===== src/rtl/fetch_pc_unit_pkg.sv =====
// Shared types and constants for the fetch PC generator and its in-flight tracking pipe.
package fetch_pc_unit_pkg;

  localparam int AW = 12;
  localparam logic [AW-1:0] RESET_PC_DEFAULT = 12'h000;

  typedef enum logic [1:0] {
    BOOT     = 2'd0,
    RUN      = 2'd1,
    REDIRECT = 2'd2
  } fetch_state_e;

  typedef struct packed {
    logic          v;
    logic [AW-1:0] pc;
    logic [AW-1:0] pred;
  } track_entry_t;

  function automatic logic [AW-1:0] pc_inc(input logic [AW-1:0] pc);
    return pc + AW'(1);
  endfunction

endpackage


===== src/rtl/fetch_pc_unit_track_pipe.sv =====
// DEPTH-stage shift register of fetched PCs and their predicted successors, oldest at DEPTH-1.
module fetch_track_pipe
  import fetch_pc_unit_pkg::*;
#(
  parameter int DEPTH = 2
) (
  input  logic         clock,
  input  logic         clear,
  input  logic         push,
  input  track_entry_t push_entry,
  input  logic         inval_all,
  input  logic         clr_oldest,
  output track_entry_t oldest
);

  track_entry_t stage_q [DEPTH];
  track_entry_t stage_d [DEPTH];

  // Invalidate-all beats a same-cycle push; a push already discards the oldest entry.
  always_comb begin
    for (int i = 0; i < DEPTH; i++) stage_d[i] = stage_q[i];
    if (inval_all) begin
      for (int i = 0; i < DEPTH; i++) stage_d[i].v = 1'b0;
    end else if (push) begin
      stage_d[0] = push_entry;
      for (int i = 1; i < DEPTH; i++) stage_d[i] = stage_q[i-1];
    end else if (clr_oldest) begin
      stage_d[DEPTH-1].v = 1'b0;
    end
  end

  always_ff @(posedge clock or negedge clear) begin
    if (!clear) begin
      for (int i = 0; i < DEPTH; i++) stage_q[i] <= '0;
    end else begin
      for (int i = 0; i < DEPTH; i++) stage_q[i] <= stage_d[i];
    end
  end

  assign oldest = stage_q[DEPTH-1];

endmodule


===== src/rtl/fetch_pc_unit.sv =====
// Fetch-stage PC generator: picks next PC from the predictor, tracks guesses, redirects on mispredict.
module fetch_pc_unit
  import fetch_pc_unit_pkg::*;
#(
  parameter int            AW       = fetch_pc_unit_pkg::AW,
  parameter int            DEPTH    = 2,
  parameter logic [AW-1:0] RESET_PC = fetch_pc_unit_pkg::RESET_PC_DEFAULT
) (
  input  logic          clock,
  input  logic          clear,
  input  logic          stall,
  input  logic [AW-1:0] bp_target,
  input  logic          bp_taken,
  input  logic          resolve_valid,
  input  logic [AW-1:0] resolve_next,
  output logic [AW-1:0] PC,
  output logic          fetch_valid,
  output logic [AW-1:0] originalPC,
  output logic [AW-1:0] nextPC,
  output logic [AW-1:0] correctAddress,
  output logic          guessedWrong,
  output logic          flush
);

  fetch_state_e  state_q, state_d;
  logic [AW-1:0] pc_q, pc_d;
  logic [AW-1:0] orig_q, orig_d;
  logic [AW-1:0] next_q, next_d;
  logic [AW-1:0] corr_q, corr_d;
  logic          wrong_q, wrong_d;

  logic          push;
  logic [AW-1:0] pred_pc;
  logic          resolve_hit;
  logic          mispredict;
  track_entry_t  push_entry;
  track_entry_t  oldest;

  fetch_track_pipe #(
    .DEPTH(DEPTH)
  ) u_track (
    .clock      (clock),
    .clear      (clear),
    .push       (push),
    .push_entry (push_entry),
    .inval_all  (mispredict),
    .clr_oldest (resolve_hit),
    .oldest     (oldest)
  );

  assign pred_pc     = bp_taken ? bp_target : pc_inc(pc_q);
  assign push_entry  = '{v: 1'b1, pc: pc_q, pred: pred_pc};
  // Resolution is sampled even under stall; an invalid oldest entry makes it a no-op.
  assign resolve_hit = resolve_valid & oldest.v;
  assign mispredict  = resolve_hit & (resolve_next != oldest.pred);

  always_ff @(posedge clock or negedge clear) begin
    if (!clear) state_q <= BOOT;
    else        state_q <= state_d;
  end

  always_comb begin
    state_d = state_q;
    if (mispredict) begin
      state_d = REDIRECT;
    end else begin
      case (state_q)
        BOOT, REDIRECT: state_d = RUN;
        RUN:            state_d = RUN;
        default:        state_d = BOOT;
      endcase
    end
  end

  always_comb begin
    fetch_valid = 1'b0;
    push        = 1'b0;
    case (state_q)
      RUN: begin
        fetch_valid = 1'b1;
        push        = ~stall;
      end
      default: ;
    endcase
  end

  always_comb begin
    pc_d    = pc_q;
    orig_d  = orig_q;
    next_d  = next_q;
    corr_d  = corr_q;
    wrong_d = 1'b0;
    if (mispredict) begin
      pc_d    = resolve_next;
      orig_d  = oldest.pc;
      next_d  = pc_inc(oldest.pc);
      corr_d  = resolve_next;
      wrong_d = 1'b1;
    end else if (push) begin
      pc_d = pred_pc;
    end
  end

  always_ff @(posedge clock or negedge clear) begin
    if (!clear) begin
      pc_q    <= RESET_PC;
      orig_q  <= '0;
      next_q  <= '0;
      corr_q  <= '0;
      wrong_q <= 1'b0;
    end else begin
      pc_q    <= pc_d;
      orig_q  <= orig_d;
      next_q  <= next_d;
      corr_q  <= corr_d;
      wrong_q <= wrong_d;
    end
  end

  // Predictor write-enable and downstream kill are the same one-cycle event.
  assign PC             = pc_q;
  assign originalPC     = orig_q;
  assign nextPC         = next_q;
  assign correctAddress = corr_q;
  assign guessedWrong   = wrong_q;
  assign flush          = wrong_q;

endmodule


===== config.mk =====
export PLATFORM = ihp-sg13g2
export DESIGN_NAME = fetch_pc_unit
export DESIGN_NICKNAME = d
export VERILOG_FILES = /design/src/rtl/fetch_pc_unit_pkg.sv /design/src/rtl/fetch_pc_unit_track_pipe.sv /design/src/rtl/fetch_pc_unit.sv
export SDC_FILE = /design/constraint.sdc
export NUM_CORES = 1
export LEC_CHECK = 0
export ABC_CLOCK_PERIOD_IN_PS = 2000
export BUFFER_PORTS_ARGS = -buffer_cell sg13g2_buf_2
export CORE_MARGIN = 20
export CORE_UTILIZATION = 36
export CTS_CLUSTER_DIAMETER = 100
export DETAILED_ROUTE_END_ITERATION = 16
export HOLD_SLACK_MARGIN = 0.06
export SLEW_MARGIN = 20
export SYNTH_ARGS = -nofsm -noshare
export SYNTH_HDL_FRONTEND = slang
export SYNTH_HIERARCHICAL = 1
export SYNTH_SLANG_ARGS = --single-unit
export TNS_END_PERCENT = 50

===== constraint.sdc =====
create_clock -name clock -period 2 [get_ports clock]
set_input_delay 0.2 -clock clock [delete_from_list [all_inputs] [get_ports clock]]
set_output_delay 0.2 -clock clock [all_outputs]
set_load 0.1 [all_outputs]

# After elaboration in Yosys (flattened, before gate mapping)
# Index checks and enable logic that the tools add are counted.
[op_classes] eq_ne=3 bitwise=4 n_addsub=2 n_mux=13 reduce_logical=5
[op_table] operator="$mux W12" n=3
[op_table] operator="$mux W25" n=1
[op_table] operator="$add A12 B1 Y12 const B" n=2
[op_table] operator="$ne A12 B12 Y1" n=1
[op_table] operator="$mux W1" n=8
[op_table] operator="$reduce_bool A3 Y1" n=1
[op_table] operator="$reduce_or A3 Y1" n=1
[op_table] operator="$and A1 B1 Y1" n=2
[op_table] operator="$eq A2 B1 Y1 const B" n=1
[op_table] operator="$eq A2 B2 Y1 const B" n=1
[op_table] operator="$logic_not A2 Y1" n=1
[op_table] operator="$mux W2" n=1
[op_table] operator="$not A1 Y1" n=2
[op_table] operator="$reduce_and A2 Y1" n=1
[op_table] operator="$reduce_bool A2 Y1" n=1
[totals] wordCells=39 reg_bits=101 in_bits=29

# Longest topological paths before layout
# Gate-level depths: netlist of the first run.
[logic_depth] ltp_word=4 ltp_mapped=11 mapped_depth_nobuf=6

# By module
# Netlist of the first run, hierarchy kept.
[modules_own_cells] module="fetch_pc_unit" cells_each=256 instances=1 seq_area_each_um2=2449.4 area_each_um2=5141.8
[modules_own_cells] module="fetch_track_pipe" cells_each=136 instances=1 seq_area_each_um2=2449.4 area_each_um2=3668.7

# Worst setup path after synthesis of the first run
# No wires, ideal clock.
[synth_timing] path_kind="register to register" from="register pc_q[0] (netlist: PC[0])" to="register u_track/stage_q[35] (netlist name)" arrival_time_ns=1.440 stages_incl_launch_ff=8 setup_time_ns=0.122 n_path_buf=1 required_ns=1.878 path_slack_ns=0.438 path_cell_list="dfrbpq_1 nand4_1 buf_2 nor3_2 nand2_2 xnor2_1 mux2_1 mux2_1"
[synth_between] elab_chain_cells=2
[synth_lines] element="from (decl)" line="fetch_pc_unit.sv:26" source="logic [AW-1:0] pc_q, pc_d;"
[synth_lines] element="from (signal assigned)" line="fetch_pc_unit.sv:112" source="pc_q <= pc_d;"
[synth_lines] element="$add A12 B1 Y12" line="fetch_pc_unit_pkg.sv:20" source="return pc + AW'(1);"
[synth_lines] element="$mux W12" line="fetch_pc_unit.sv:51" source="assign pred_pc = bp_taken ? bp_target : pc_inc(pc_q);"
[synth_lines] element="net pred_pc[10]" line="fetch_pc_unit.sv:33" source="logic [AW-1:0] pred_pc;"
# The timed path passes the listed nets, and every way through them passes these cells.
# A chain may end at the register's enable or synchronous reset.

# Worst setup path in the final report of the first run
[layout_timing] from="register u_track/oldest[8] (netlist name)" to="register orig_q[4] (netlist: originalPC[4])"
[layout_between] elab_chain_cells=2
[layout_lines] element="$ne A12 B12 Y1" line="fetch_pc_unit.sv:55" source="assign mispredict = resolve_hit & (resolve_next != oldest.pred);"
[layout_lines] element="$and A1 B1 Y1" line="fetch_pc_unit.sv:55"
[layout_lines] element="to (signal assigned)" line="fetch_pc_unit.sv:113" source="orig_q <= orig_d;"
[layout_lines] element="to (decl)" line="fetch_pc_unit.sv:27" source="logic [AW-1:0] orig_q, orig_d;"
# Every way passes these cells.

==> results by group, run 1 <==
Routing
  – Vias per cell: 6.020
  – Vias post-DR: between 3k and 4k
  – ANT nets after route: 0
  – 1st-pass router iterations: 4
  – # DRC: 0
  – Average wire per standard cell: 30.64 microns
  – Detailed Route WL: 15290 microns
  – Iteration-0 DRC Markers: between 70 and 80

Floorplanning
  – # Taps: 0
  – Die H: 196.4 microns
  – I/O pin count: 80
  – Initial Util: 37.35%
  – Core Region: ~24000 sq um
  – Die area: 38590 sq um
  – Row Count: 40
  – Die Wd: roughly 200 microns

Finish
  – Area grow syn2layout: 14.66%
  – Share of cells above drive strength 1: between 20% and 30%
  – Inserted Diodes: 0
  – Final-stage net count: a little over 500
  – Fill count: about 1.4k

Status
  – Status: finished with violations
  – Failing checks: fanout limit

Global route
  – Vias in the first global route: 3331
  – Overall global routing resource usage: 5.487%
  – Initial antenna violation count: 0
  – Largest net degree at the start of global routing: 17
  – First-pass GRT wire length: around 24000 microns
  – Grt ovf: 0

Power and ir drop
  – Power Density: 986.2 nW/um^2
  – VDD IR max: around 0.011 V
  – Pleak: 0.9132 uW

Placed design
  – Port bufs: slightly below 80
  – RePlAce Congestion: just over 0.5
  – Post-DP HPWL: ~12000 microns

Hold path
  – Path type of the worst min-delay path: in -> reg

Clock tree
  – Worst-Skew Late Latency: around 0.30 ns
  – CTS H-Tree Depth: 4
  – Sinks on Clock Net: 100
  – CTS clk-pin slew, worst paths: approximately 0.030 ns
  – Number of buffers on the longest clock path: 2
  – Clock buffer count from CTS: 17
  – Post_cts resized: 0
  – CTS tree: built
  – Postcts setup bufs: 0
  – Hold_buf cts: 0
  – CTS root buf: buf_8

Timing
  – Fin crit period: 1.594 ns
  – Max Clk Rate: roughly 630 MHz
  – Worst hold margin: 0.1159 ns
  – Final Hold Viols: 0
  – RSZ-0062 raised after global routing: no
  – # setup viols final: 0
  – Slew HR: between 80% and 90%
  – Setup TNS: 0 ns
  – Clk_skew: roughly 0.0063 ns
  – Slew @ Worst Pin: roughly 0.26 ns
  – Max-fanout violation count: 1
  – Final period util: roughly four fifths
  – Max-slew violation count: 0

Yosys
  – Mapped Nets: between 400 and 500
  – Most used DFF post-synth: dfrbpq_1
  – Area of the mapped netlist: approximately 8800 sq um
  – Synthesized area per cell: approximately 22 sq um
  – Post-synthesis cell type count: 31
  – Ys Warns: 4
  – Leading area contributor after synthesis: dfrbpq_1
  – Post-synth top cells: mux2_1, dfrbpq_1, buf_1
  – Synth area leaders: dfrbpq_1, mux2_1, xor2_1
  – Flop and latch count out of synthesis: 100
  – Mapped Cells: approximately 390
  – Sequential-to-total area share from yosys stat: between 50% and 60%
  – Count leader, synth: mux2_1
  – Top-area cell type share of the netlist area: between 50% and 60%

Worst setup path
  – WS Path Type: reg -> reg
  – Critical Path RT: around 2.2 ns
  – Max FO, Critical Path: 8
  – CP startpoint kind: flip-flop
  – Critical path arrival: roughly 1.8 ns
  – CP Capture Type: flip-flop

Run
  – Maxcap violations: 0
-- power by group --
| part | internal (uW) | switching, uW |
|---|---|---|
| Sequential | 4040 | 484 |
| Clock | 1210 | 606 |
| Combinational | 1220 | 2390 |
-- cell families after synthesis --
family,count (synthesis),synth area share [%]
other,1,0.08237
and+or+nand+nor,64,6.652
muxes,101,20.80
buffers and inverters,56,7.352
DFF,100,55.60
AOI/OAI and AO/OA,40,4.569
xor gates and xnor gates,30,4.942
-- cell type report --
| cell class | count | area (sq um) | share of cell area [%] |
|---|---|---|---|
| clock buffer | 17 | 749.3 | 7.417 |
| clock inverter | 12 | 65.32 | 0.6466 |
| inverter | 12 | 65.32 | 0.6466 |
| multi-input combinational | 235 | 3257 | 32.24 |
| sequential | 100 | 4899 | 48.49 |
| tie | 1 | 7.258 | 0.07184 |
| timing repair buffer | 122 | 1060 | 10.49 |
-- worst max-delay path, cell delays in order, from the launching register on --
cell and delay [ns]:
dfrbpq_1 0.19, xor2_1 0.11, nor4_1 0.19, nand3_1 0.13, and2_1 0.15, buf_2 0.14, buf_1 0.17, buf_1 0.20
mux2_1 0.18
-- metrics by stage --
stage               area [sq um]  power (uW)  setup WS, ns  utilization [%]  std cells
finish                     10100        9963        0.4056            42.83        499
global route               10100       10370        0.2789            42.83        499
CTS                        10100       10060        0.3988            42.83        499
detailed placement          9288        8216        0.3051            39.38        470
global placement            9288        8171        0.3260            39.38        470
floorplan                   8811        7549        0.4380                -        392
-- layout by cell type (no fill, tap or decap), types with 2 or more instances in the layout --
cell and count:
and4_1 2, and2_1 7, nand3_1 7, nand4_1 7, buf_8 2, xnor2_1 12, a21o_1 5, a221oi_1 2
inv_1 24, o21ai_1 19, or2_1 2, buf_2 83, dfrbpq_1 100, nand2_1 15, nor2_1 9, xor2_1 18
nand2b_1 5, buf_16 16, a21oi_1 8, a22oi_1 6, buf_1 37, mux2_1 101, nor4_1 3
-- registers in the layout, summed over array words and instances (netlist names) --
signal,flops
PC,12
correctAddress,12
nextPC,12
originalPC,12
state_q,2
u_track/oldest,25
u_track/stage_q,25
-- layer usage --
metal | GRT usage (%) | routed length, microns | vias up
Metal5 | 0 | 0 | -
Metal4 | 0 | 60 | 0
Metal3 | 8.699 | 6757 | 17
Metal2 | 13.82 | 8472 | 1364
Metal1 | - | - | 1623
-- final timing paths --
| path | startpoint | end | slack [ns] | cells past startpoint |
|---|---|---|---|---|
| min | resolve_next[11] | PC[11] | 0.12 | 3 |
| min in group asynchronous | clear | u_track/oldest[17] | 0.15 | 1 |
| max reg2reg | u_track/oldest[8] | originalPC[4] | 0.41 | 8 |
| min reg2reg | state_q[0] | state_q[0] | 0.28 | 1 |
| max | u_track/oldest[8] | originalPC[4] | 0.41 | 8 |
| max in group asynchronous | clear | u_track/stage_q[40] | 1.20 | 4 |
No activity file was read; power rests on OpenSTA's default activity.
==> run 2, diff against run 1 <==
--- a/config.mk
+++ b/config.mk
@@ -5,7 +5,7 @@
 export SDC_FILE = /design/constraint.sdc
 export NUM_CORES = 1
 export LEC_CHECK = 0
-export ABC_CLOCK_PERIOD_IN_PS = 2000
+export ABC_CLOCK_PERIOD_IN_PS = 1500
 export BUFFER_PORTS_ARGS = -buffer_cell sg13g2_buf_2
 export CORE_MARGIN = 20
 export CORE_UTILIZATION = 36
==> constraint.sdc (replaced) <==
create_clock -name clock -period 1.5 [get_ports clock]
set_input_delay 0.15 -clock clock [delete_from_list [all_inputs] [get_ports clock]]
set_output_delay 0.15 -clock clock [all_outputs]
set_load 0.1 [all_outputs]
==> run 2 against run 1 <==
The run still ends with fanout limit unresolved. Die area stayed put. Sequential power is 34% higher. Critical path type is now in -> reg. Largest cell class unchanged. Non-clock buffer count is 25 higher. Clock skew is 0.0021 ns lower. Flip-flop and latch count stayed put. Clock power is 35% higher. Global-route usage is 0.22 points higher. Utilization is 1.9 points higher. Largest power group unchanged.
==> results by group, run 2 (synthesized netlist as in run 1, its figures left out) <==
Run
  – Maxcap violations: 0

Timing
  – Final worst slack: between 0.05 and 0.06 ns
  – Clk_skew: approximately 0.0042 ns
  – Max-slew violation count: 0
  – Slew HR: roughly nine tenths
  – RSZ-0062 raised after global routing: no
  – Setup TNS: 0 ns
  – Max Clk Rate: 693.6 MHz
  – Final period util: 96.12%
  – Slew @ Worst Pin: roughly 0.28 ns
  – Max-fanout violation count: 1
  – Final Hold Viols: 0
  – # setup viols final: 0
  – Fin crit period: between 1 and 1.5 ns
  – Worst hold margin: 0.07611 ns

Global route
  – Initial antenna violation count: 0
  – First-pass GRT wire length: between 20000 and 25000 microns
  – Grt ovf: 0
  – Vias in the first global route: 3415
  – Overall global routing resource usage: roughly 5.7%
  – Largest net degree at the start of global routing: 17

Worst setup path
  – CP Capture Type: flip-flop
  – Max FO, Critical Path: 8
  – CP startpoint kind: input port
  – Worst r2r src: u_track/oldest[6]
  – Reg2reg end: u_track/oldest[4]
  – Worst reg2reg path depth: 8
  – WS Path Type: in -> reg
  – Critical Path RT: around 1.7 ns
  – Critical path arrival: 1.62 ns
  – Reg2reg setup slack: approximately 0.090 ns

Hold path
  – Path type of the worst min-delay path: in -> reg
  – Worst Hold Launch: resolve_next[10]
  – Hold Path Sink: correctAddress[10]
  – Hold depth: 2

Routing
  – Vias per cell: 5.892
  – Vias post-DR: roughly 3.1k
  – ANT nets after route: 0
  – Detailed Route WL: ~16000 microns
  – 1st-pass router iterations: 4
  – Average wire per standard cell: about 30 microns
  – Iteration-0 DRC Markers: 101
  – # DRC: 0

Finish
  – Inserted Diodes: 0
  – Share of cells above drive strength 1: a little under a quarter
  – Most frequent cells in the layout: mux2_1, dfrbpq_1, buf_2, buf_1, inv_1
  – Area grow syn2layout: 19.81%
  – Design Area, Final: around 11000 sq um
  – Commonest non-fill, non-tap cell in the layout: mux2_1
  – Final-stage net count: approximately 540

Floorplanning
  – Die area: approximately 39000 sq um
  – Row Count: 40
  – # Taps: 0
  – I/O pin count: 80
  – Die H: between 150 and 200 microns
  – Die Wd: 196.4 microns
  – Core Region: 23590 sq um
  – Initial Util: a little under two fifths

Power and ir drop
  – Tot Pwr: roughly 14000 uW
  – Pleak: 0.8938 uW
  – VDD IR max: roughly 0.014 V
  – Power Density: approximately 1300 nW/um^2

Clock tree
  – Clock buffer count from CTS: 17
  – CTS root buf: buf_8
  – Number of buffers on the longest clock path: 2
  – CTS clk-pin slew, worst paths: roughly 0.030 ns
  – Sinks on Clock Net: 100
  – CTS H-Tree Depth: 4
  – Worst-Skew Late Latency: roughly 0.30 ns
  – CTS tree: built

Placed design
  – Dpl ws: -0.02877 ns
  – DP Area: roughly 9500 sq um
  – Port bufs: roughly 80
  – Post-DP HPWL: approximately 13000 microns
  – RePlAce Congestion: 0.5195

Status
  – Failing checks: fanout limit
  – Status: finished with violations
==> run 2: repair_timing <==
action / 4_1_cts / 5_1_grt
hold buffers: 9 / 3
setup buffers: 0 / 0
hold endpoints to repair: 5 / 3
resized for setup: 0 / 3
setup endpoints to repair: 0 / 30
==> run 2: per-stage QoR <==
stage / util [%] / instances
5_1_grt: 44.75 / 527
4_1_cts: 44.47 / 524
2_1_floorplan: - / 392
3_3_place_gp: 40.30 / 483
3_5_place_dp: 40.30 / 483
6_report: 44.75 / 527
==> run 2: final cells by class <==
cell class	count	area, sq um
Fill cell	1363	13030
Sequential cell	100	4910
Multi-Input combinational cell	235	3268
Timing Repair Buffer	147	1470
Clock buffer	20	771.1
Clock inverter	12	65.32
Inverter	12	65.32
Tie cell	1	7.258
==> run 2: worst max-delay path, cell delays in order <==
cell and delay (ns):
dlygate4sd3_1 0.36, buf_2 0.09, xor2_1 0.12, nor4_2 0.13, nand3_1 0.13, and2_1 0.12
nor2b_2 0.09, buf_4 0.16, buf_8 0.10, mux2_1 0.16
==> run 2: routing by layer <==
metal   vias up  track usage, %  share of wire [%]  wire, microns
Metal1     1675               -                  -              -
Metal2     1407           14.10                 55           8857
Metal3       23           9.222                 44           7052
Metal4        0         0.03431               0.81            130
Metal5        -               0                  0              0
==> run 2: report_power, final <==
part,switching [uW],internal (uW)
Sequential,656,5410
Combinational,3230,1760
Clock,807,1640
Total,4690,8810
==> run 2: worst max path at each step <==
| stage | startpoint | to | depth (start not counted) |
|---|---|---|---|
| finish | resolve_next[7] | u_track/oldest[4] | 10 |
| global route | u_track/oldest[8] | u_track/stage_q[29] | 9 |
| CTS | u_track/oldest[1] | originalPC[2] | 8 |
| detailed placement | resolve_next[1] | originalPC[6] | 9 |
| global placement | resolve_next[1] | originalPC[0] | 9 |
| floorplan | PC[7] | u_track/stage_q[35] | 6 |
==> run 3, diff against run 2 <==
--- a/config.mk
+++ b/config.mk
@@ -7,11 +7,13 @@
 export LEC_CHECK = 0
 export ABC_CLOCK_PERIOD_IN_PS = 1500
 export BUFFER_PORTS_ARGS = -buffer_cell sg13g2_buf_2
+export CORE_ASPECT_RATIO = 1.4
 export CORE_MARGIN = 20
 export CORE_UTILIZATION = 36
 export CTS_CLUSTER_DIAMETER = 100
 export DETAILED_ROUTE_END_ITERATION = 16
 export HOLD_SLACK_MARGIN = 0.06
+export PLACE_DENSITY = 0.54
 export SLEW_MARGIN = 20
 export SYNTH_ARGS = -nofsm -noshare
 export SYNTH_HDL_FRONTEND = slang
==> run 3 against run 2 <==
The flow still finishes with violations (fanout limit). Flip-flop and latch count unchanged. Count of clock-buffer cells in the layout shrank 1. Utilization decreased by 0.47 points. Via count is essentially flat. Sequential share of layout area is 0.22 points lower. Non-clock buffer count shrank 6. Critical path depth did not move. Critical path type unchanged. Critical endpoint is now u_track/oldest[1]. Largest cell class unchanged.
==> results by group, run 3 (synthesized netlist as in run 1, its figures left out) <==
Timing
  – Slew HR: 90.11%
  – Final worst slack: roughly 0.045 ns
  – Max Clk Rate: approximately 690 MHz
  – Setup TNS: 0 ns
  – Clk_skew: roughly 0.013 ns
  – Final period util: 97.01%
  – Max-slew violation count: 0
  – RSZ-0062 raised after global routing: no
  – Fin crit period: 1.455 ns
  – Max-fanout violation count: 1
  – # setup viols final: 0
  – Final Hold Viols: 0
  – Slew @ Worst Pin: around 0.25 ns

Floorplanning
  – # Taps: 0
  – Die area: a little under 40000 sq um
  – Die Wd: ~170 microns
  – Core Region: about 24000 sq um
  – I/O pin count: 80
  – Die H: between 200 and 250 microns
  – Row Count: 48
  – Initial Util: a little under two fifths

Power and ir drop
  – Tot Pwr: about 14000 uW
  – Sw power: about 4800 uW
  – Combinational Power Share: between 30% and 40%
  – VDD IR max: between 0.01 and 0.015 V
  – Sw Share: 35.05%
  – Clock group share of total power: 18.0%
  – Internal power: about 9000 uW
  – Pleak: slightly above 0.9 uW
  – Power Density: approximately 1300 nW/um^2
  – Sequential power share: 44.6%

Finish
  – Final-stage net count: 537
  – Commonest non-fill, non-tap cell in the layout: mux2_1
  – Inserted Diodes: 0
  – Area grow syn2layout: 20.39%
  – Share of cells above drive strength 1: 24.81%
  – Most frequent cells in the layout: mux2_1, dfrbpq_1, buf_2, buf_1, inv_1

Routing
  – Detailed Route WL: 16760 microns
  – Iteration-0 DRC Markers: roughly 140
  – # DRC: 0
  – Vias post-DR: slightly above 3k
  – ANT nets after route: 0
  – Vias per cell: 5.977
  – 1st-pass router iterations: 4
  – Average wire per standard cell: 32.22 microns

Placed design
  – Port bufs: 79
  – RePlAce Congestion: between 0.5 and 0.6
  – Dpl ws: between 0.06 and 0.07 ns
  – Post-DP HPWL: ~13000 microns

Clock tree
  – CTS clk-pin slew, worst paths: approximately 0.030 ns
  – Clock buffer count from CTS: 17
  – Worst-Skew Late Latency: 0.30 ns
  – CTS root buf: buf_8
  – CTS tree: built
  – Sinks on Clock Net: 100
  – Number of buffers on the longest clock path: 2
  – CTS H-Tree Depth: 4

Run
  – Maxcap violations: 0

Hold path
  – Path type of the worst min-delay path: in -> async

Worst setup path
  – CP startpoint kind: input port
  – Max FO, Critical Path: 8
  – Critical path cell sequence: dlygate4sd3_1 -> buf_2 -> xor2_1 -> nor4_2 -> nand3_1 -> and2_2 -> nor2b_2 -> buf_8 -> buf_8 -> mux2_1
  – CP Capture Type: flip-flop
  – Critical Path RT: ~1.7 ns
  – CP max stage cell: dlygate4sd3_1
  – CP peak stage delay: around 0.36 ns
  – Top delay family on crit path: buffers and inverters
  – Critical path arrival: 1.63 ns
  – Crit path buf inv count: 4
  – WS Path Type: in -> reg
  – CP most frequent cell: buf_8

Status
  – Failing checks: fanout limit
  – Status: finished with violations

Global route
  – Largest net degree at the start of global routing: 17
  – Vias in the first global route: ~3.3k
  – Initial antenna violation count: 0
  – Grt ovf: 0
  – Overall global routing resource usage: under 10%
  – First-pass GRT wire length: 25040 microns
==> run 3: repair_timing <==
action | CTS | global route
setup buffers | 0 | 1
endpoints found under the setup margin | 0 | 50
endpoints found under the hold margin | 8 | 1
resized for setup | 0 | 3
hold buffers | 6 | 1
==> run 3: layout make-up <==
type                    count  area, sq um
clock inverters            12        65.32
fillers                  1404        13340
clock buffers              19        763.9
flip-flops and latches    100         4910
inverters                  12        65.32
tie cells                   1        7.258
repair buffers            141         1515
multi-input cells         235         3280
==> run 3: final timing paths <==
kind                                    from                 end  slack, ns  cells past startpoint
max                          resolve_next[5]   u_track/oldest[1]       0.04                     10
min                                    clear  u_track/oldest[16]       0.07                      1
max reg2reg                u_track/oldest[5]   u_track/oldest[1]       0.15                      8
min reg2reg                       state_q[0]          state_q[0]       0.27                      1
max in group asynchronous              clear  u_track/oldest[11]       0.97                      3
min in group clock           resolve_next[4]               PC[4]       0.07                      2
==> run 3: metrics by stage <==
stage                     util [%]  std cells  hold WS (ns)  instance area (sq um)
after floorplan                  -        392        0.2470                   8822
after global placement       40.22        481        0.2679                   9633
after detailed placement     40.22        481        0.2719                   9633
after CTS                    44.09        518       0.06026                  10560
after global routing         44.29        520       0.06201                  10610
final                        44.29        520       0.06717                  10610
==> run 3: routing by layer <==
layer   wire length (microns)  vias to the layer above  part of all wire (%)  GRT usage [%]
Metal3                   7442                       30                    44          9.743
Metal4                    106                        0                  0.63              0
Metal1                      -                     1665                     -              -
Metal5                      0                        -                     0              0
Metal2                   9206                     1413                    55          14.53
==> run 3: power groups by stage <==
stage	clock, uW	combinational (uW)	sequential (uW)
floorplan	0	2100	7980
global placement	0	5090	6130
detailed placement	0	5120	6140
CTS	2510	5150	6110
global route	2610	5380	6230
finish	2460	5110	6090
